<file path="src/rtl/instr_fetch_queue_if.sv">
// instr_fetch_queue_if: groups the fetch stage's memory and decode handshakes.
// master: the fetch stage. It drives imem_req/imem_addr and id_valid/id_inst/id_pc/id_opcode.
//         It receives imem_gnt/imem_rvalid/imem_rdata, redirect/redirect_pc and id_ready.
// slave:  the surrounding memory, control and decode logic (the mirror of master).
interface instr_fetch_queue_if;
    logic        imem_req;
    logic [31:0] imem_addr;
    logic        imem_gnt;
    logic        imem_rvalid;
    logic [31:0] imem_rdata;
    logic        redirect;
    logic [31:0] redirect_pc;
    logic        id_valid;
    logic        id_ready;
    logic [31:0] id_inst;
    logic [31:0] id_pc;
    logic [4:0]  id_opcode;

    modport master (
        output imem_req, imem_addr, id_valid, id_inst, id_pc, id_opcode,
        input  imem_gnt, imem_rvalid, imem_rdata, redirect, redirect_pc, id_ready
    );

    modport slave (
        input  imem_req, imem_addr, id_valid, id_inst, id_pc, id_opcode,
        output imem_gnt, imem_rvalid, imem_rdata, redirect, redirect_pc, id_ready
    );
endinterface

</file>
<file path="src/rtl/instr_fetch_queue.sv">
// instr_fetch_queue: sequential PC generation, credit-limited instruction memory requests,
// an in-order DEPTH-entry response queue feeding decode, and redirect flush with stale-response drop.
// Ports: clk, rst_n (asynchronous, active-low).
//        bus (master modport) carries three groups of signals:
//          - memory: imem_req, imem_addr, imem_gnt, imem_rvalid, imem_rdata
//          - redirect: redirect, redirect_pc
//          - decode: id_valid, id_ready, id_inst, id_pc, id_opcode
module instr_fetch_queue #(
    parameter logic [31:0] RESET_PC = 32'h0000_0000,
    parameter int unsigned DEPTH    = 2
) (
    input  logic                clk,
    input  logic                rst_n,
    instr_fetch_queue_if.master bus
);
    localparam int unsigned PW  = $clog2(DEPTH);
    localparam int unsigned CW  = $clog2(DEPTH + 1);
    localparam logic [31:0] NOP = 32'h0000_0013;

    typedef enum logic {BOOT, RUN} state_t;

    typedef struct packed {
        logic [31:0] inst;
        logic [31:0] pc;
    } entry_t;

    state_t        state_q, state_d;
    logic [31:0]   pc_q, resp_pc_q;
    logic [CW-1:0] outst_q, discard_q, count_q;
    logic [PW-1:0] head_q, tail_q;
    entry_t        mem_q [DEPTH];
    entry_t        hold_q;
    entry_t        head_c;

    logic          req_c, grant_c, rsp_c, push_c, pop_c;
    logic [CW:0]   credit_c;
    logic [31:0]   target_c;
    logic          unused_ok;

    // Bits [1:0] of the redirect target are forced to zero.
    assign unused_ok = ^bus.redirect_pc[1:0];
    assign target_c  = {bus.redirect_pc[31:2], 2'b00};

    // Handshake qualification. A response with nothing outstanding is a protocol error and is ignored.
    always_comb begin
        credit_c = (CW+1)'(outst_q) + (CW+1)'(count_q);
        req_c    = (state_q == RUN) && !bus.redirect && (credit_c < (CW+1)'(DEPTH));
        grant_c  = req_c && bus.imem_gnt;
        rsp_c    = bus.imem_rvalid && (outst_q != '0);
        push_c   = rsp_c && (discard_q == '0) && !bus.redirect;
        pop_c    = (count_q != '0) && bus.id_ready;
    end

    // Boot lasts one cycle so the first request follows a full cycle out of reset.
    always_comb begin
        state_d = state_q;
        if (state_q == BOOT) begin
            state_d = RUN;
        end
    end

    // Control state. A redirect overrides every other update in its cycle.
    always_ff @(posedge clk or negedge rst_n) begin
        if (!rst_n) begin
            state_q   <= BOOT;
            pc_q      <= RESET_PC;
            resp_pc_q <= RESET_PC;
            outst_q   <= '0;
            discard_q <= '0;
            count_q   <= '0;
            head_q    <= '0;
            tail_q    <= '0;
            hold_q    <= '{inst: NOP, pc: RESET_PC};
        end else begin
            state_q <= state_d;
            if (bus.redirect) begin
                // Every request still in flight belongs to the old path.
                pc_q      <= target_c;
                resp_pc_q <= target_c;
                outst_q   <= outst_q - CW'(rsp_c);
                discard_q <= outst_q - CW'(rsp_c);
                count_q   <= '0;
                head_q    <= '0;
                tail_q    <= '0;
            end else begin
                if (grant_c) begin
                    pc_q <= pc_q + 32'd4;
                end
                outst_q <= outst_q + CW'(grant_c) - CW'(rsp_c);
                if (rsp_c && (discard_q != '0)) begin
                    discard_q <= discard_q - CW'(1);
                end
                if (push_c) begin
                    tail_q    <= tail_q + PW'(1);
                    resp_pc_q <= resp_pc_q + 32'd4;
                end
                if (pop_c) begin
                    head_q <= head_q + PW'(1);
                end
                count_q <= count_q + CW'(push_c) - CW'(pop_c);
            end
            // Remember the presented head so decode outputs hold once the queue empties.
            if (count_q != '0) begin
                hold_q <= mem_q[head_q];
            end
        end
    end

    // Queue storage; occupancy tracking makes a reset unnecessary here.
    always_ff @(posedge clk) begin
        if (push_c) begin
            mem_q[tail_q] <= '{inst: bus.imem_rdata, pc: resp_pc_q};
        end
    end

    always_comb begin
        head_c = (count_q != '0) ? mem_q[head_q] : hold_q;
    end

    assign bus.imem_req  = req_c;
    assign bus.imem_addr = pc_q;
    assign bus.id_valid  = (count_q != '0);
    assign bus.id_inst   = head_c.inst;
    assign bus.id_pc     = head_c.pc;
    assign bus.id_opcode = head_c.inst[6:2];
endmodule

</file>
<file path="src/flat_wrapper.sv">
// flat-port wrapper written by rule: the top's interface ports become plain ports
module instr_fetch_queue_flat 
#(
    parameter logic [31:0] RESET_PC = 32'h0000_0000,
    parameter int unsigned DEPTH    = 2
)
  (clk, rst_n, bus_imem_req, bus_imem_addr, bus_id_valid, bus_id_inst, bus_id_pc, bus_id_opcode, bus_imem_gnt, bus_imem_rvalid, bus_imem_rdata, bus_redirect, bus_redirect_pc, bus_id_ready);
  instr_fetch_queue_if bus_i ();
  input  logic clk;
  input  logic rst_n;
  output wire logic [$bits(bus_i.imem_req)-1:0] bus_imem_req;
  output wire logic [$bits(bus_i.imem_addr)-1:0] bus_imem_addr;
  output wire logic [$bits(bus_i.id_valid)-1:0] bus_id_valid;
  output wire logic [$bits(bus_i.id_inst)-1:0] bus_id_inst;
  output wire logic [$bits(bus_i.id_pc)-1:0] bus_id_pc;
  output wire logic [$bits(bus_i.id_opcode)-1:0] bus_id_opcode;
  input wire logic [$bits(bus_i.imem_gnt)-1:0] bus_imem_gnt;
  input wire logic [$bits(bus_i.imem_rvalid)-1:0] bus_imem_rvalid;
  input wire logic [$bits(bus_i.imem_rdata)-1:0] bus_imem_rdata;
  input wire logic [$bits(bus_i.redirect)-1:0] bus_redirect;
  input wire logic [$bits(bus_i.redirect_pc)-1:0] bus_redirect_pc;
  input wire logic [$bits(bus_i.id_ready)-1:0] bus_id_ready;
  assign bus_imem_req = bus_i.imem_req;
  assign bus_imem_addr = bus_i.imem_addr;
  assign bus_id_valid = bus_i.id_valid;
  assign bus_id_inst = bus_i.id_inst;
  assign bus_id_pc = bus_i.id_pc;
  assign bus_id_opcode = bus_i.id_opcode;
  assign bus_i.imem_gnt = bus_imem_gnt;
  assign bus_i.imem_rvalid = bus_imem_rvalid;
  assign bus_i.imem_rdata = bus_imem_rdata;
  assign bus_i.redirect = bus_redirect;
  assign bus_i.redirect_pc = bus_redirect_pc;
  assign bus_i.id_ready = bus_id_ready;
  instr_fetch_queue #(.RESET_PC(RESET_PC), .DEPTH(DEPTH)) u_core (.clk(clk), .rst_n(rst_n), .bus(bus_i));
endmodule
</file>
<file path="config.mk">
export PLATFORM = asap7
export DESIGN_NAME = instr_fetch_queue_flat
export DESIGN_NICKNAME = d
export VERILOG_FILES = /design/src/rtl/instr_fetch_queue_if.sv /design/src/rtl/instr_fetch_queue.sv /design/src/flat_wrapper.sv
export SDC_FILE = /design/constraint.sdc
export NUM_CORES = 1
export LEC_CHECK = 0
export BUFFER_PORTS_ARGS = -buffer_cell BUFx2_ASAP7_75t_R
export CORE_MARGIN = 2
export CORE_UTILIZATION = 59
export CORNER = TC
export CTS_CLUSTER_DIAMETER = 25
export DETAILED_ROUTE_END_ITERATION = 16
export PLACE_DENSITY = 0.82
export SETUP_SLACK_MARGIN = 20.0
export SYNTH_ARGS = -nofsm -noshare
export SYNTH_HDL_FRONTEND = slang
export SYNTH_SLANG_ARGS = --single-unit
</file>
<file path="constraint.sdc">
# times in ps, capacitances in fF
create_clock -name clk -period 390 [get_ports clk]
set_input_delay 117 -clock clk [delete_from_list [all_inputs] [get_ports clk]]
set_output_delay 117 -clock clk [all_outputs]
set_load 2 [all_outputs]
</file>
<file path="asap7_excerpts/config.mk">
# From asap7/config.mk (excerpt)
# A value set with ?= is a default, which the design's own settings replace.
export DONT_USE_CELLS          = *x1p*_ASAP7* *xp*_ASAP7*
export DONT_USE_CELLS          += SDF* ICG*
export MIN_ROUTING_LAYER       ?= M2
export MIN_CLK_ROUTING_LAYER   ?= M4
export MAX_ROUTING_LAYER       ?= M7
</file>
<file path="asap7_excerpts/tech.lef">
# From asap7/lef/asap7_tech_1x_201209.lef (excerpt)
LAYER M1
  TYPE ROUTING ;
  DIRECTION VERTICAL ;
  PITCH 0.036 ;
  WIDTH 0.018 ;
END M1
LAYER M2
  TYPE ROUTING ;
  DIRECTION HORIZONTAL ;
  WIDTH 0.018 ;
  PITCH 0.045 0.036 ;
END M2
LAYER M3
  TYPE ROUTING ;
  DIRECTION VERTICAL ;
  PITCH 0.036 ;
  WIDTH 0.018 ;
END M3
LAYER M4
  TYPE ROUTING ;
  DIRECTION HORIZONTAL ;
  PITCH 0.048 ;
  WIDTH 0.024 ;
END M4
LAYER M5
  TYPE ROUTING ;
  DIRECTION VERTICAL ;
  PITCH 0.048 ;
  WIDTH 0.024 ;
END M5
LAYER M6
  TYPE ROUTING ;
  DIRECTION HORIZONTAL ;
  PITCH 0.064 ;
  WIDTH 0.032 ;
END M6
LAYER M7
  TYPE ROUTING ;
  DIRECTION VERTICAL ;
  PITCH 0.064 ;
  WIDTH 0.032 ;
  TYPE ROUTING ;
  DIRECTION VERTICAL ;
END M7
# From asap7/lef/asap7sc7p5t_28_R_1x_220121a.lef (excerpt)
SITE asap7sc7p5t
  CLASS CORE ;
  SIZE 0.054 BY 0.270 ;
END asap7sc7p5t
</file>
<file path="asap7_excerpts/setRC.tcl">
# From asap7/setRC.tcl (excerpt)
# kohm/um and fF/um, for estimates until the routed wires are extracted.
set_layer_rc -layer M2 -resistance 4.62311E-02 -capacitance 1.84542E-01
set_layer_rc -layer M3 -resistance 3.63251E-02 -capacitance 1.53955E-01
set_layer_rc -layer M4 -resistance 2.03083E-02 -capacitance 1.89434E-01
set_layer_rc -layer M5 -resistance 1.93005E-02 -capacitance 1.71593E-01
set_layer_rc -layer M6 -resistance 1.18619E-02 -capacitance 1.76146E-01
set_layer_rc -layer M7 -resistance 1.25311E-02 -capacitance 1.47030E-01
set_wire_rc -signal -resistance 3.23151E-02 -capacitance 1.73323E-01
set_wire_rc -clock -resistance 5.13971E-02 -capacitance 1.44549E-01
</file>
<file path="asap7_excerpts/cells.lib">
/* An excerpt, not the whole library; the values are those that the flow read. It holds, for a
   selection of cell families, the type with the most total area after synthesis of run 1. It also
   covers part of the worst setup path after layout of run 1. Delay tables are given for some arcs
   of that path, cut to the rows and columns near its slews and loads. Where several tables fit an
   arc's edges, the slowest sets its delay; tables that set no delay on this path are left out.
   Units and nominal conditions, the same in each file, are given once. Everything else is left out.
   */
/* asap7/lib/NLDM/asap7sc7p5t_AO_RVT_TT_nldm_211120.lib.gz */
library (asap7sc7p5t_AO_RVT_TT_nldm_211120) {
  delay_model : table_lookup;
  capacitive_load_unit (1,ff);
  leakage_power_unit : "1pW";
  time_unit : "1ps";
  voltage_unit : "1V";
  nom_temperature : 25;
  nom_voltage : 0.7;
  operating_conditions (PVT_0P7V_25C) {
    process : 1;
    temperature : 25;
    voltage : 0.7;
  }
  lu_table_template (delay_template_7x7_x1) {
    variable_1 : input_net_transition;
    variable_2 : total_output_net_capacitance;
  }
  cell (AO21x1_ASAP7_75t_R) {
    area : 0.08748;
    leakage_power () {
      value : 121.333;
    }
    pin (Y) {
      direction : output;
      function : "(A1 * A2) + (B)";
      timing () {
        related_pin : "B";
        timing_sense : positive_unate;
        timing_type : combinational;
        when : "(!A1 * A2)";
        cell_fall (delay_template_7x7_x1) {
          index_1 ("5, 10, 20, 40");
          index_2 ("1.44, 2.88");
          values ( \
            "23.8612, 29.1279", \
            "25.1099, 30.3734", \
            "27.6486, 32.9208", \
            "32.0751, 37.433" \
          );
        }
      }
    }
    pin (A1) {
      direction : input;
      capacitance : 0.556025;
      rise_capacitance : 0.556025;
      fall_capacitance : 0.547479;
    }
    pin (A2) {
      direction : input;
      capacitance : 0.57002;
      rise_capacitance : 0.57002;
      fall_capacitance : 0.56961;
    }
    pin (B) {
      direction : input;
      capacitance : 0.570737;
      rise_capacitance : 0.56451;
      fall_capacitance : 0.570737;
    }
  }
}
/* asap7/lib/NLDM/asap7sc7p5t_INVBUF_RVT_TT_nldm_220122.lib.gz */
library (asap7sc7p5t_INVBUF_RVT_TT_nldm_211120) {
  lu_table_template (delay_template_7x7_x1) {
    variable_1 : input_net_transition;
    variable_2 : total_output_net_capacitance;
  }
  cell (BUFx12f_ASAP7_75t_R) {
    area : 0.26244;
    pin (Y) {
      direction : output;
      function : "A";
      timing () {
        related_pin : "A";
        timing_sense : positive_unate;
        timing_type : combinational;
        cell_rise (delay_template_7x7_x1) {
          index_1 ("20, 40");
          index_2 ("11.52, 23.04, 46.08");
          values ( \
            "22.7676, 27.2723, 35.6106", \
            "27.7024, 32.2982, 40.6709" \
          );
        }
      }
    }
    pin (A) {
      direction : input;
      capacitance : 2.34288;
      rise_capacitance : 2.34288;
      fall_capacitance : 2.34141;
    }
  }
  cell (BUFx6f_ASAP7_75t_R) {
    area : 0.1458;
    pin (Y) {
      direction : output;
      function : "A";
      timing () {
        related_pin : "A";
        timing_sense : positive_unate;
        timing_type : combinational;
        cell_rise (delay_template_7x7_x1) {
          index_1 ("20, 40");
          index_2 ("11.52, 23.04");
          values ( \
            "26.3731, 34.3126", \
            "31.4782, 39.4574" \
          );
        }
      }
    }
    pin (A) {
      direction : input;
      capacitance : 1.20287;
      rise_capacitance : 1.20169;
      fall_capacitance : 1.20287;
    }
  }
}
/* asap7/lib/NLDM/asap7sc7p5t_OA_RVT_TT_nldm_211120.lib.gz */
library (asap7sc7p5t_OA_RVT_TT_nldm_211120) {
  lu_table_template (delay_template_7x7_x1) {
    variable_1 : input_net_transition;
    variable_2 : total_output_net_capacitance;
  }
  cell (OA211x2_ASAP7_75t_R) {
    area : 0.11664;
    pin (Y) {
      direction : output;
      function : "(A1 * B * C) + (A2 * B * C)";
      timing () {
        related_pin : "C";
        timing_sense : positive_unate;
        timing_type : combinational;
        when : "(A1 * A2 * B)";
        cell_fall (delay_template_7x7_x1) {
          index_1 ("10, 20, 40");
          index_2 ("1.44, 2.88");
          values ( \
            "38.6479, 42.7264", \
            "42.104, 46.1781", \
            "49.774, 53.8421" \
          );
        }
      }
    }
    pin (A1) {
      direction : input;
      capacitance : 0.488092;
      rise_capacitance : 0.483123;
      fall_capacitance : 0.488092;
    }
    pin (A2) {
      direction : input;
      capacitance : 0.516908;
      rise_capacitance : 0.516651;
      fall_capacitance : 0.516908;
    }
    pin (B) {
      direction : input;
      capacitance : 0.393812;
      rise_capacitance : 0.393812;
      fall_capacitance : 0.387549;
    }
    pin (C) {
      direction : input;
      capacitance : 0.404454;
      rise_capacitance : 0.404454;
      fall_capacitance : 0.395856;
    }
  }
}
/* asap7/lib/NLDM/asap7sc7p5t_SEQ_RVT_TT_nldm_220123.lib */
library (asap7sc7p5t_SEQ_RVT_TT_nldm_220123) {
  lu_table_template (delay_template_7x7) {
    variable_1 : input_net_transition;
    variable_2 : total_output_net_capacitance;
  }
  cell (DFFASRHQNx1_ASAP7_75t_R) {
    area : 0.37908;
    leakage_power () {
      value : 288.555;
    }
    pin (QN) {
      direction : output;
      function : "IQN";
      timing () {
        related_pin : "CLK";
        timing_sense : non_unate;
        timing_type : rising_edge;
        cell_rise (delay_template_7x7) {
          index_1 ("10, 20, 40");
          index_2 ("0.72, 1.44, 2.88, 5.76");
          values ( \
            "53.0107, 58.1956, 66.7304, 80.8384", \
            "56.3661, 61.5683, 70.0939, 84.197", \
            "61.9452, 67.1315, 75.668, 89.7751" \
          );
        }
      }
    }
    pin (CLK) {
      direction : input;
      capacitance : 0.462899;
      rise_capacitance : 0.462899;
      fall_capacitance : 0.461096;
    }
    pin (D) {
      direction : input;
      capacitance : 0.561679;
      rise_capacitance : 0.561679;
      fall_capacitance : 0.558755;
    }
    pin (RESETN) {
      direction : input;
      capacitance : 0.73979;
      rise_capacitance : 0.73979;
      fall_capacitance : 0.737324;
    }
    pin (SETN) {
      direction : input;
      capacitance : 1.07945;
      rise_capacitance : 1.07724;
      fall_capacitance : 1.07945;
    }
    ff (IQN,IQNN) {
      clear : "!SETN";
      clocked_on : "CLK";
      next_state : "!D";
      preset : "!RESETN";
    }
  }
}
/* asap7/lib/NLDM/asap7sc7p5t_SIMPLE_RVT_TT_nldm_211120.lib.gz */
library (asap7sc7p5t_SIMPLE_RVT_TT_nldm_211120) {
  lu_table_template (delay_template_7x7_x1) {
    variable_1 : input_net_transition;
    variable_2 : total_output_net_capacitance;
  }
  cell (NAND2x1_ASAP7_75t_R) {
    area : 0.08748;
    leakage_power () {
      value : 91.2355;
    }
    pin (Y) {
      direction : output;
      function : "(!A) + (!B)";
      timing () {
        related_pin : "A";
        timing_sense : negative_unate;
        timing_type : combinational;
        cell_fall (delay_template_7x7_x1) {
          index_1 ("10, 20, 40, 80");
          index_2 ("0.72, 1.44");
          values ( \
            "8.81233, 10.9406", \
            "10.6367, 13.1409", \
            "13.2224, 16.3091", \
            "16.2852, 20.5129" \
          );
        }
      }
    }
    pin (A) {
      direction : input;
      capacitance : 0.990183;
      rise_capacitance : 0.990183;
      fall_capacitance : 0.953971;
    }
    pin (B) {
      direction : input;
      capacitance : 0.990331;
      rise_capacitance : 0.988843;
      fall_capacitance : 0.990331;
    }
  }
}
</file>
Yosys cells after proc, flatten, opt, wreduce, memory -nomap -nowiden
Memory sizes are Yosys's and may differ from the RTL's.
Index checks and enable logic that the tools add are counted.
{"block": "classes", "addsub": 11, "n_lt_le_gt_ge": 1, "muxes": 15, "n_reduce_logical": 17}
{"operator": "2-to-1 mux 32 bit", "n": 4}
{"operator": "adder 32 x 3 -> 32 bit (second input constant)", "n": 2}
{"operator": "2-to-1 mux 64 bit", "n": 1}
{"operator": "nonzero test 2 bit", "n": 7}
{"operator": "logical AND 1 bit", "n": 8}
{"operator": "2-to-1 mux 2 bit", "n": 4}
{"operator": "2-to-1 mux 1 bit", "n": 6}
{"operator": "subtractor 2 x 1 -> 2 bit", "n": 3}
{"operator": "adder 2 x 1 -> 2 bit", "n": 2}
{"operator": "adder 2 x 2 -> 3 bit", "n": 1}
{"operator": "< comparator 3 x 2 -> 1 bit (second input constant)", "n": 1}
{"operator": "adder 1 bit (second input constant)", "n": 2}
{"operator": "zero test 2 bit", "n": 1}
{"operator": "subtractor 2 x 1 -> 2 bit (second input constant)", "n": 1}
{"operator": "zero test 1 bit", "n": 1}
{"block": "totals", "reg_bits": 137, "ramBits": 128, "in_bits": 70, "word_cells": 55, "n_memories": 1}
{"memory": "u_core.mem_q", "depth": 2, "width": 64, "rd": 1, "rd_clocked_by_memory_dff": 0, "write_ports": 1, "line_no": "instr_fetch_queue.sv:31", "rtl": "entry_t mem_q [DEPTH];"}

Depth between registers and ports, before layout
Gate-level depths: netlist of run 1.
{"block": "depth", "depth_word": 7, "ltp_mapped": 8}

Least setup slack after synthesis of run 1
Ideal clock, no wire load.
{"block": "synth_timing", "path_type": "register -> output", "start": "register u_core.count_q[0]", "end": "output bus_id_opcode[0]", "arrival_time_ps": 258.6, "required_time_ps": 273.0, "slack_ps": 14.4, "path_stages_with_launch": 8, "cell_sequence": "DFFASRHQNx1 > AND2x2 > INVx1 > BUFx2 > BUFx2 > OA211x2 > AO21x1 > BUFx2"}
{"block": "synth_via", "elab_chain_cells": 2}
{"item": "from (decl)", "line_no": "instr_fetch_queue.sv:29", "rtl": "logic [CW-1:0] outst_q, discard_q, count_q;"}
{"item": "from (signal assigned)", "line_no": "instr_fetch_queue.sv:100", "rtl": "count_q <= count_q + CW'(push_c) - CW'(pop_c);"}
{"item": "nonzero test 2 bit", "line_no": "instr_fetch_queue.sv:117", "rtl": "head_c = (count_q != '0) ? mem_q[head_q] : hold_q;"}
{"item": "2-to-1 mux 64 bit", "line_no": "instr_fetch_queue.sv:117"}
{"item": "to (decl)", "line_no": "flat_wrapper.sv:16", "rtl": "output wire logic [$bits(bus_i.id_opcode)-1:0] bus_id_opcode;"}
No other way between the ends.

Worst setup path after layout of run 1
{"block": "layout_timing", "start": "register u_core.head_q", "end": "output bus_id_inst[20]"}
{"block": "layout_via", "elab_chain_cells": 2}
{"item": "from (decl)", "line_no": "instr_fetch_queue.sv:30", "rtl": "logic [PW-1:0] head_q, tail_q;"}
{"item": "from (signal assigned)", "line_no": "instr_fetch_queue.sv:98", "rtl": "head_q <= head_q + PW'(1);"}
{"item": "memory read (2 x 64 bit)"}
{"item": "2-to-1 mux 64 bit", "line_no": "instr_fetch_queue.sv:117"}
{"item": "to (decl)", "line_no": "flat_wrapper.sv:14", "rtl": "output wire logic [$bits(bus_i.id_inst)-1:0] bus_id_inst;"}
No other way between the ends.

Cells and area after synthesis of run 1, for the excerpt's cell types
{"lib_cell": "DFFASRHQNx1", "n": 133, "area_um2": 50.418}
{"lib_cell": "AO21x1", "n": 189, "area_um2": 16.534}
{"lib_cell": "NAND2x1", "n": 103, "area_um2": 9.010}
{"lib_cell": "OA211x2", "n": 68, "area_um2": 7.932}
{"lib_cell": "BUFx6f", "n": 3, "area_um2": 0.437}
{"lib_cell": "types not in the excerpt (31)", "n": 792, "area_um2": 91.300}
{"lib_cell": "total", "n": 1288, "area_um2": 175.631}

Worst setup path after layout of run 1, arc by arc
Extracted parasitics: loads include the wires, and delays are computed at the effective capacitance, not at the whole load.
{"block": "layout_launch", "path_type": "register -> output", "launch_clk_at_ps": 103.2}
{"lib_cell": "DFFASRHQNx1", "pins": "CLK -> QN", "edge_in_out": "rise -> rise", "wire_delay_in_ps": 0.0, "input_slew_ps": 16.1, "fanout": 1, "output_load_fF": 1.45, "arc_delay_ps": 60.3, "out_arrival_ps": 163.5}
{"lib_cell": "BUFx6f", "pins": "A -> Y", "edge_in_out": "rise -> rise", "wire_delay_in_ps": 0.1, "input_slew_ps": 26.4, "fanout": 6, "output_load_fF": 13.89, "arc_delay_ps": 28.8, "out_arrival_ps": 192.4}
{"lib_cell": "BUFx12f", "pins": "A -> Y", "edge_in_out": "rise -> rise", "wire_delay_in_ps": 0.4, "input_slew_ps": 26.4, "fanout": 28, "output_load_fF": 28.42, "arc_delay_ps": 27.2, "out_arrival_ps": 220.0}
{"lib_cell": "NAND2x1", "pins": "A -> Y", "edge_in_out": "rise -> fall", "wire_delay_in_ps": 8.6, "input_slew_ps": 39.7, "fanout": 1, "output_load_fF": 0.49, "arc_delay_ps": 12.2, "out_arrival_ps": 240.8}
{"lib_cell": "OA211x2", "pins": "C -> Y", "edge_in_out": "fall -> fall", "wire_delay_in_ps": 0.0, "input_slew_ps": 11.7, "fanout": 1, "output_load_fF": 0.81, "arc_delay_ps": 37.5, "out_arrival_ps": 278.3}
{"lib_cell": "AO21x1", "pins": "B -> Y", "edge_in_out": "fall -> fall", "wire_delay_in_ps": 0.1, "input_slew_ps": 13.2, "fanout": 2, "output_load_fF": 1.59, "arc_delay_ps": 26.4, "out_arrival_ps": 304.7}
{"lib_cell": "BUFx3", "pins": "A -> Y", "edge_in_out": "fall -> fall", "wire_delay_in_ps": 0.2, "input_slew_ps": 16.8, "fanout": 1, "output_load_fF": 2.73, "arc_delay_ps": 22.6, "out_arrival_ps": 327.6}
{"block": "layout_capture", "arrival_time_ps": 328.0, "required_time_ps": 273.0, "slack_ps": -55.0}

==> flow_summary.json, run 1 <==
{
  "status": "finished with violations",
  "violations": "setup timing",
  "die_area_um2": 452,
  "diodes": 0,
  "firstDrtPassIters": 4,
  "cp_max_fo": 28,
  "rsz0062_at_grt": "yes",
  "combPwrFrac_pct": 29.1,
  "die_x_um": 21.3,
  "cts.sinks": 257,
  "dp_hpwl_um": 2660,
  "avgSynthCellArea_um2": 0.136,
  "track_usage_pct": 10.0,
  "cts_tree": "done",
  "place_worst_setup_slack_ps": 24.1,
  "slew_viol_final": 0,
  "die_h_um": 21.3,
  "synth_area_leader_cell": "DFFASRHQNx1",
  "start_util_pct": 60.1,
  "max_freq_mhz": 2250,
  "globalplace.congestion": 0.556,
  "mostFrequentLayoutCells": "184 x INVx1, 184 x AO21x1, 134 x TIEHIx1",
  "setup_slack_ps": -55.0,
  "min_period_ps": 445,
  "synth_flop_cell": "DFFASRHQNx1",
  "cp_data_required_time_ps": 273,
  "switching_share_pct": 29.5,
  "dp_cells": 1659,
  "p_int_w": 0.00191,
  "layoutNonFillerInstCount": 1732,
  "drt_iter0_drc": 322,
  "antenna_left": 0,
  "yosysUniqueCellTypes": 36,
  "worst-endpoint-arrival_ps": 328,
  "criticalPathCategory": "flip-flop to output port",
  "ys_seq_area_share_pct": 49.3,
  "yosysTopAreaCellShare_pct": 28.7,
  "cp_slowest_stage_delay_ps": 60,
  "drc": 0,
  "drive_gt1_share_pct": 29.6,
  "crit_slowest_cell": "DFFASRHQNx1",
  "fin_area_um2": 207,
  "period_share_pct": 114,
  "end_kind": "output port",
  "pwr-share-seq_pct": 47.2,
  "grt_max_degree": 65,
  "netlist_top_cells_area": "DFFASRHQNx1 29%, DFFHQNx1 21%, AO21x1 9.4%",
  "ff2ff_setup_slack_ps": 29,
  "worstSetupStartpointType": "flip-flop",
  "hold_viol": 0,
  "htree_levels": 1,
  "holdCritPathClass": "input port to async pin",
  "num_vias": 12795,
  "syn-cell-area_um2": 176,
  "path_cells": "BUFx6f -> BUFx12f -> NAND2x1 -> OA211x2 -> AO21x1 -> BUFx3",
  "clock_tree.buffer_depth": 3,
  "nets": 1653,
  "ir_drop_uv": 7730,
  "gr-total-overflow": 0,
  "final_util_pct": 70.9,
  "numCtsBuffers": 30,
  "powerDensity_nw_per_um2": 13100,
  "nFillCells": 1497,
  "maxCapViolations": 0,
  "clock_skew_ps": 9.07,
  "p_clk_share_pct": 23.7,
  "postPlaceCellArea_um2": 195,
  "multi_input_area_um2": 73.9,
  "grt_pass1_vias": 11382,
  "tightestPinTransition_ps": 118,
  "seq_area_um2": 86.6,
  "area_delta_synth_final_pct": 17.9,
  "yosysWarnings": 1,
  "cts.reportedPaths.clkPinSlew_ps": 16,
  "holdBufCountCts": 0,
  "io_pins": 173,
  "rows": 63,
  "portBuffers": 168,
  "syn_inst": 1288,
  "clock-root-buffer": "BUFx4",
  "fp.coreArea_um2": 292,
  "post_drt_via_cell_ratio": 7.39,
  "setup_viol": 69,
  "grt_pass1_wl_um": 6040,
  "post_drt_wl_per_cell_um": 2.25,
  "wl_um": 3900,
  "clock_latency_ps": 104,
  "synthArstFlopShare_pct": 51.8,
  "p_sw_w": 0.000797,
  "leakagePower_nw": 167,
  "ys_seq_elements": 257,
  "slew_headroom_pct": 63.0
}
critical path, delay by kind of cell, from the launching register on:
family	cells	cell delay, ps
AOI/OAI and AO/OA	2	64
buffers and inverters	3	79
DFF	1	60
and+or+nand+nor	1	12
metal layers:
metal  part of all wire (%)  wire length (µm)  track usage [%]
M4                       14               527             3.18
M2                       36              1410             24.3
M6                        0                 0                0
M5                      4.7               183             3.04
M3                       46              1780             18.9
M7                        0                 0                0
cells in the mapped netlist (30+ instances only):
| cell type | number |
|---|---|
| OR4x1 | 30 |
| OR3x1 | 33 |
| INVx1 | 184 |
| DFFHQNx1 | 124 |
| OA21x2 | 42 |
| AND2x2 | 33 |
| DFFASRHQNx1 | 133 |
| AND3x1 | 66 |
| AO21x1 | 189 |
| OA211x2 | 68 |
| BUFx2 | 92 |
| NOR2x1 | 48 |
| NAND2x1 | 103 |
registers in the layout, summed over array words and instances, names as in the netlist:
name                  cells
u_core.count_q            2
u_core.outst_q            2
u_core.tail_q             1
u_core.resp_pc_q         30
u_core.state_q            1
u_core.bus.imem_addr     30
u_core.mem_q            124
u_core.hold_q            64
u_core.head_q             1
u_core.discard_q          2
power groups by stage:
stage                     logic, W  registers [W]  clock network [W]
after floorplan           0.000532        0.00128                  0
after global placement    0.000722        0.00129                  0
after detailed placement  0.000733        0.00130                  0
after CTS                 0.000774        0.00127           0.000644
after global routing      0.000835        0.00129           0.000672
final                     0.000787        0.00128           0.000642
worst paths after layout:
kind	start	endpoint	depth (start not counted)
worst min-delay path	rst_n	u_core.hold_q[41]$_DFF_PN0_	1
max in group asynchronous	rst_n	u_core.hold_q[59]$_DFF_PN0_	2
worst max register to register	u_core.bus.imem_addr[6]$_DFFE_PN0P_	u_core.bus.imem_addr[25]$_DFFE_PN0P_	5
worst max-delay path	u_core.head_q$_DFFE_PN0P_	bus_id_inst[20]	6
worst min register to register	u_core.mem_q[0][28]$_DFFE_PP_	u_core.mem_q[0][28]$_DFFE_PP_	1
min in group clk	bus_redirect_pc[28]	u_core.resp_pc_q[28]$_DFFE_PN0P_	3
cells by family (layout without fill, tap and decap cells):
logic type / count (synthesis) / in the layout / synth area share, %
AOI/OAI and AO/OA: 372 / 372 / 21.7
xor gates and xnor gates: 17 / 17 / 1.55
buffers and inverters: 282 / 466 / 8.82
DFF: 257 / 257 / 49.3
other: 2 / 136 / 0.0498
and+or+nand+nor: 358 / 358 / 18.6
what timing repair did:
action | CTS | global route
resized for setup | 90 | 16
gates cloned | 9 | 0
setup buffers | 4 | 5
pin swaps | 2 | 2
setup endpoints to repair | 71 | 71
final cells by class:
class / instances / area share, %
sequential: 257 / 41.8
timing repair buffer: 226 / 10.0
clock buffer: 53 / 3.78
tap: 126 / 1.78
clock inverter: 2 / 0.0564
inverter: 184 / 3.92
multi-input combinational: 747 / 35.7
timing repair inverter: 1 / 0.0423
tie: 136 / 2.87
stage by stage:
stage	hold WS, ps	setup TNS [ps]	total power, W
floorplan	52.2	0	0.00181
global placement	53.4	0	0.00201
detailed placement	54.0	0	0.00203
CTS	22.4	-3367	0.00269
global route	15.1	-4377	0.00279
finish	21.9	-3433	0.00270
Power figures use the tool's default switching activity.
==> run 2, diff against run 1 <==
- BUFFER_PORTS_ARGS: -buffer_cell BUFx2_ASAP7_75t_R -> -buffer_cell BUFx4_ASAP7_75t_R
==> run 2 against run 1 <==
Against the previous run: the run still ends with setup timing unresolved; setup slack lost 5.7 ps; maximum frequency shrank 1.3%; clock power shrank 2%; critical path depth is the same; routed wire length grew 0.67%; critical path type unchanged; critical endpoint is now bus_id_inst[3]; largest cell class unchanged.
==> flow_summary.json, run 2 (synthesized netlist as in run 1, its figures left out) <==
{
  "status": "finished with violations",
  "violations": "setup timing",
  "path_buf_inv": 3,
  "end_kind": "output port",
  "holdCritPathClass": "input port to async pin",
  "mostFrequentLayoutCells": "184 x AO21x1, 182 x INVx1, 134 x TIEHIx1",
  "tightestPinTransition_ps": 124,
  "holdBufCountCts": 0,
  "num_vias": 13002,
  "setup_viol": 69,
  "clock-root-buffer": "BUFx4",
  "grt_pass1_vias": 11525,
  "fp.coreArea_um2": 292,
  "clock_latency_ps": 102,
  "wl_m4_um": 570,
  "cts.reportedPaths.clkPinSlew_ps": 17,
  "clock_skew_ps": 7.29,
  "gr-total-overflow": 0,
  "hold_viol": 0,
  "place_worst_setup_slack_ps": 13.0,
  "criticalPathCategory": "flip-flop to output port",
  "diodes": 0,
  "die_x_um": 21.3,
  "largest_register": "u_core.mem_q",
  "slew_headroom_pct": 61.4,
  "die_area_um2": 452,
  "cp_data_required_time_ps": 273,
  "globalplace.congestion": 0.564,
  "period_share_pct": 116,
  "final_util_pct": 73.4,
  "slew_viol_final": 0,
  "route.m3.wl_um": 1790,
  "final_common_cell": "AO21x1",
  "post_drt_via_cell_ratio": 7.44,
  "ir_drop_uv": 7730,
  "firstDrtPassIters": 4,
  "grt_max_degree": 66,
  "numCtsBuffers": 30,
  "max_freq_mhz": 2220,
  "top_regs": "u_core.mem_q (124), u_core.hold_q (64)",
  "cts.sinks": 257,
  "setup_slack_ps": -60.7,
  "post_drt_wl_per_cell_um": 2.25,
  "area_delta_synth_final_pct": 22.1,
  "worstSetupStartpointType": "flip-flop",
  "crit_slowest_cell": "DFFASRHQNx1",
  "die_h_um": 21.3,
  "wl_m2_um": 1400,
  "maxCapViolations": 0,
  "io_pins": 173,
  "path_cells": "BUFx6f -> BUFx16f -> NAND2x2 -> OA211x2 -> AO21x2 -> BUFx4",
  "portBuffers": 168,
  "drc": 0,
  "cp_max_fo": 30,
  "powerDensity_nw_per_um2": 13000,
  "track_usage_pct": 10.0,
  "rsz0062_at_grt": "yes",
  "nets": 1668,
  "htree_levels": 1,
  "drt_iter0_drc": 383,
  "crit_family": "buffers and inverters",
  "antenna_left": 0,
  "cp_slowest_stage_delay_ps": 59,
  "min_period_ps": 451,
  "clock_tree.buffer_depth": 3,
  "rows": 63,
  "dp_hpwl_um": 2630,
  "leakagePower_nw": 181,
  "cts_tree": "done",
  "wl_um": 3930,
  "largest_register_ffs": 124,
  "worst-endpoint-arrival_ps": 334,
  "start_util_pct": 60.1,
  "grt_pass1_wl_um": 6090,
  "drive_gt1_share_pct": 30.5
}
run 2: cell count changes in the layout (fill, tap and decap cells not counted), moves of 2 or more:
cell / delta
NAND2x2: -2
BUFx10: +3
NOR2x1: -2
BUFx4f: +48
NOR2x2: +2
BUFx3: -45
NAND2x1: +2
BUFx6f: +11
BUFx8: +2
BUFx4: +100
INVx1: -2
BUFx2: -105
BUFx16f: +2
run 2: area by class of cell:
| cell class | instances | area (µm²) |
|---|---|---|
| tap | 126 | 3.67 |
| sequential | 257 | 86.6 |
| multi-input combinational | 747 | 73.9 |
| timing repair buffer | 241 | 28.4 |
| tie | 136 | 5.95 |
| clock buffer | 54 | 7.61 |
| clock inverter | 2 | 0.146 |
| fill | 1419 | 77.6 |
| inverter | 184 | 8.16 |
| timing repair inverter | 1 | 0.0875 |
run 2: worst register-to-register path, delay by kind of cell, from the launching register on:
family           cells  stage delay (ps)
AND/OR/NAND/NOR      3              222
flip-flops           1               76
AO/OA/AOI/OAI        2               58
run 2: path summary, 6_finish.rpt:
path                                                     start                              endpoint  slack [ps]  depth (start not counted)
max in group asynchronous                                rst_n  u_core.bus.imem_addr[15]$_DFFE_PN0P_         241                          2
setup reg to reg           u_core.bus.imem_addr[2]$_DFFE_PN0P_  u_core.bus.imem_addr[24]$_DFFE_PN0P_          29                          5
hold reg to reg                  u_core.mem_q[0][28]$_DFFE_PP_         u_core.mem_q[0][28]$_DFFE_PP_          54                          1
hold / removal                                           rst_n           u_core.hold_q[39]$_DFF_PN0_          27                          1
min in group clk                                  bus_redirect       u_core.discard_q[0]$_DFFE_PN0P_          39                          2
setup / recovery                     u_core.head_q$_DFFE_PN0P_                        bus_id_inst[3]         -61                          6
run 2: repair_timing:
item                                    in CTS  in global routing
cloned                                       4                  4
pin swaps                                    2                  4
endpoints found under the setup margin      71                 73
setup buffers                                4                 20
resized for setup                           87                 51
run 2: layer usage:
layer | global-route usage (%) | vias to the layer above | share of wire, %
M1 | - | 4826 | -
M6 | 0 | 0 | 0.025
M7 | 0 | - | 0
M2 | 24.5 | 6982 | 36
M3 | 18.7 | 1027 | 46
M5 | 2.88 | 4 | 4.1
M4 | 3.36 | 163 | 15
run 2: per-stage QoR:
| stage | cell area, µm² | total power (W) | hold WS (ps) | std cells | TNS, ps |
|---|---|---|---|---|---|
| global route | 215 | 0.00288 | 21.6 | 1748 | -4375 |
| floorplan | 182 | 0.00181 | 52.2 | 1422 | 0 |
| global placement | 200 | 0.00209 | 53.5 | 1660 | 0 |
| detailed placement | 200 | 0.00211 | 53.9 | 1660 | 0 |
| finish | 215 | 0.00279 | 26.6 | 1748 | -3574 |
| CTS | 211 | 0.00275 | 29.1 | 1724 | -3406 |
run 2: power by group:
| part | internal [W] | switching, W |
|---|---|---|
| Sequential | 0.00113 | 0.000145 |
| Clock | 0.000354 | 0.000276 |
| Combinational | 0.000493 | 0.000396 |
==> run 3, diff against run 2 <==
- CORE_MARGIN: 2 -> 1
==> run 3 against run 2 <==
Against the previous run: the run still ends with setup timing unresolved; critical path type unchanged; routed wire length down 6.1%; worst hold slack better by 8.0 ps; clock power up 5.1%; sequential share of layout area about the same; design area about the same; clock skew up 0.80 ps; maximum frequency up 0.27%; global-route usage up 1.8 points; setup slack better by 1.2 ps; power about the same; sequential power about the same.
==> flow_summary.json, run 3 (synthesized netlist as in run 1, its figures left out) <==
{
  "dp_hpwl_um": 2470,
  "final_util_pct": 73.2,
  "crit_slowest_cell": "DFFASRHQNx1",
  "end_kind": "output port",
  "top_regs": "u_core.mem_q (124), u_core.hold_q (64)",
  "cp_max_fo": 24,
  "diodes": 0,
  "die_area_um2": 371,
  "post_drt_via_cell_ratio": 7.40,
  "hold_viol": 0,
  "place_worst_setup_slack_ps": 12.0,
  "grt_max_degree": 65,
  "clock_tree.buffer_depth": 3,
  "crit_family": "buffers and inverters",
  "clock_skew_ps": 8.09,
  "firstDrtPassIters": 4,
  "min_period_ps": 450,
  "nets": 1671,
  "slew_headroom_pct": 44.6,
  "worst-endpoint-arrival_ps": 333,
  "numCtsBuffers": 30,
  "worstSetupStartpointType": "flip-flop",
  "holdCritPathClass": "input port to async pin",
  "clock-root-buffer": "BUFx4",
  "clock_latency_ps": 103,
  "num_vias": 12955,
  "maxCapViolations": 0,
  "holdWs_ps": 34.6,
  "ir_drop_uv": 7390,
  "cp_data_required_time_ps": 273,
  "max_freq_mhz": 2220,
  "cts_tree": "done",
  "largest_register": "u_core.mem_q",
  "io_pins": 173,
  "start_util_pct": 59.9,
  "portBuffers": 168,
  "holdBufCountCts": 0,
  "criticalPathCategory": "flip-flop to output port",
  "rsz0062_at_grt": "yes",
  "final_common_cell": "AO21x1",
  "rows": 63,
  "setup_slack_ps": -59.5,
  "cp_slowest_stage_delay_ps": 59,
  "path_buf_inv": 3,
  "cts.reportedPaths.clkPinSlew_ps": 17,
  "largest_register_ffs": 124,
  "leakagePower_nw": 181,
  "path_cells": "BUFx6f -> BUFx12f -> NAND2x1 -> OA211x2 -> AO21x2 -> BUFx4",
  "period_share_pct": 115,
  "antenna_left": 0,
  "area_delta_synth_final_pct": 22.1,
  "mostFrequentLayoutCells": "184 x AO21x1, 183 x INVx1, 134 x TIEHIx1",
  "track_usage_pct": 11.9,
  "fp.coreArea_um2": 293,
  "post_drt_wl_per_cell_um": 2.11,
  "grt_pass1_vias": 11943,
  "setup_viol": 70,
  "die_x_um": 19.3,
  "violations": "setup timing",
  "grt_pass1_wl_um": 5800,
  "slew_viol_final": 0,
  "tightestPinTransition_ps": 177,
  "drt_iter0_drc": 280,
  "htree_levels": 1,
  "gr-total-overflow": 0,
  "die_h_um": 19.3,
  "powerDensity_nw_per_um2": 13000,
  "globalplace.congestion": 0.552,
  "wl_um": 3690,
  "status": "finished with violations",
  "drc": 0,
  "drive_gt1_share_pct": 30.5,
  "cts.sinks": 257
}
==> run 3: final timing paths <==
path	start	end	slack, ps	cells after the start
setup / recovery	u_core.head_q$_DFFE_PN0P_	bus_id_inst[2]	-60	6
hold / removal	rst_n	u_core.bus.imem_addr[7]$_DFFE_PN0P_	35	1
setup reg to reg	u_core.count_q[1]$_DFF_PN0_	u_core.bus.imem_addr[8]$_DFFE_PN0P_	47	10
hold reg to reg	u_core.mem_q[0][28]$_DFFE_PP_	u_core.mem_q[0][28]$_DFFE_PP_	54	1
max in group asynchronous	rst_n	u_core.resp_pc_q[25]$_DFFE_PN0P_	246	2
min in group clk	bus_redirect_pc[7]	u_core.resp_pc_q[7]$_DFFE_PN0P_	42	2
==> run 3: final cells by class <==
class | count | area, µm²
Tie cell | 136 | 5.95
Inverter | 184 | 8.15
Tap cell | 126 | 3.67
Multi-Input combinational cell | 747 | 73.8
Sequential cell | 257 | 86.6
Fill cell | 1446 | 78.5
Clock buffer | 56 | 8.25
Timing Repair Buffer | 245 | 28.1
==> run 3: report_power, final <==
part	internal (W)	switching (W)
clock network	0.000389	0.000273
logic	0.000473	0.000383
registers	0.00113	0.000145
total	0.00199	0.000800
==> run 3: metrics by stage <==
stage	std cells	instance area [µm²]	setup TNS [ps]	power, W
after floorplan	1422	182	0	0.00181
after global placement	1669	200	0	0.00208
after detailed placement	1669	200	0	0.00210
after CTS	1737	212	-3611	0.00277
after global routing	1751	215	-4372	0.00287
final	1751	215	-3566	0.00279
==> run 3: timing repair <==
item / 4_1_cts / 5_1_grt
resized for setup: 84 / 28
pin swaps: 2 / 0
setup buffers: 8 / 11
endpoints found under the hold margin: 0 / 0
gates cloned: 4 / 3
endpoints found under the setup margin: 71 / 71
==> run 3: routing by layer <==
| metal | GRT usage [%] | vias to the layer above | wire length [µm] |
|---|---|---|---|
| M1 | - | 4832 | - |
| M2 | 29.6 | 7057 | 1340 |
| M3 | 23.3 | 935 | 1720 |
| M4 | 2.82 | 131 | 504 |
| M5 | 2.75 | 0 | 127 |
| M6 | 0 | 0 | 0 |
| M7 | 0 | - | 0 |
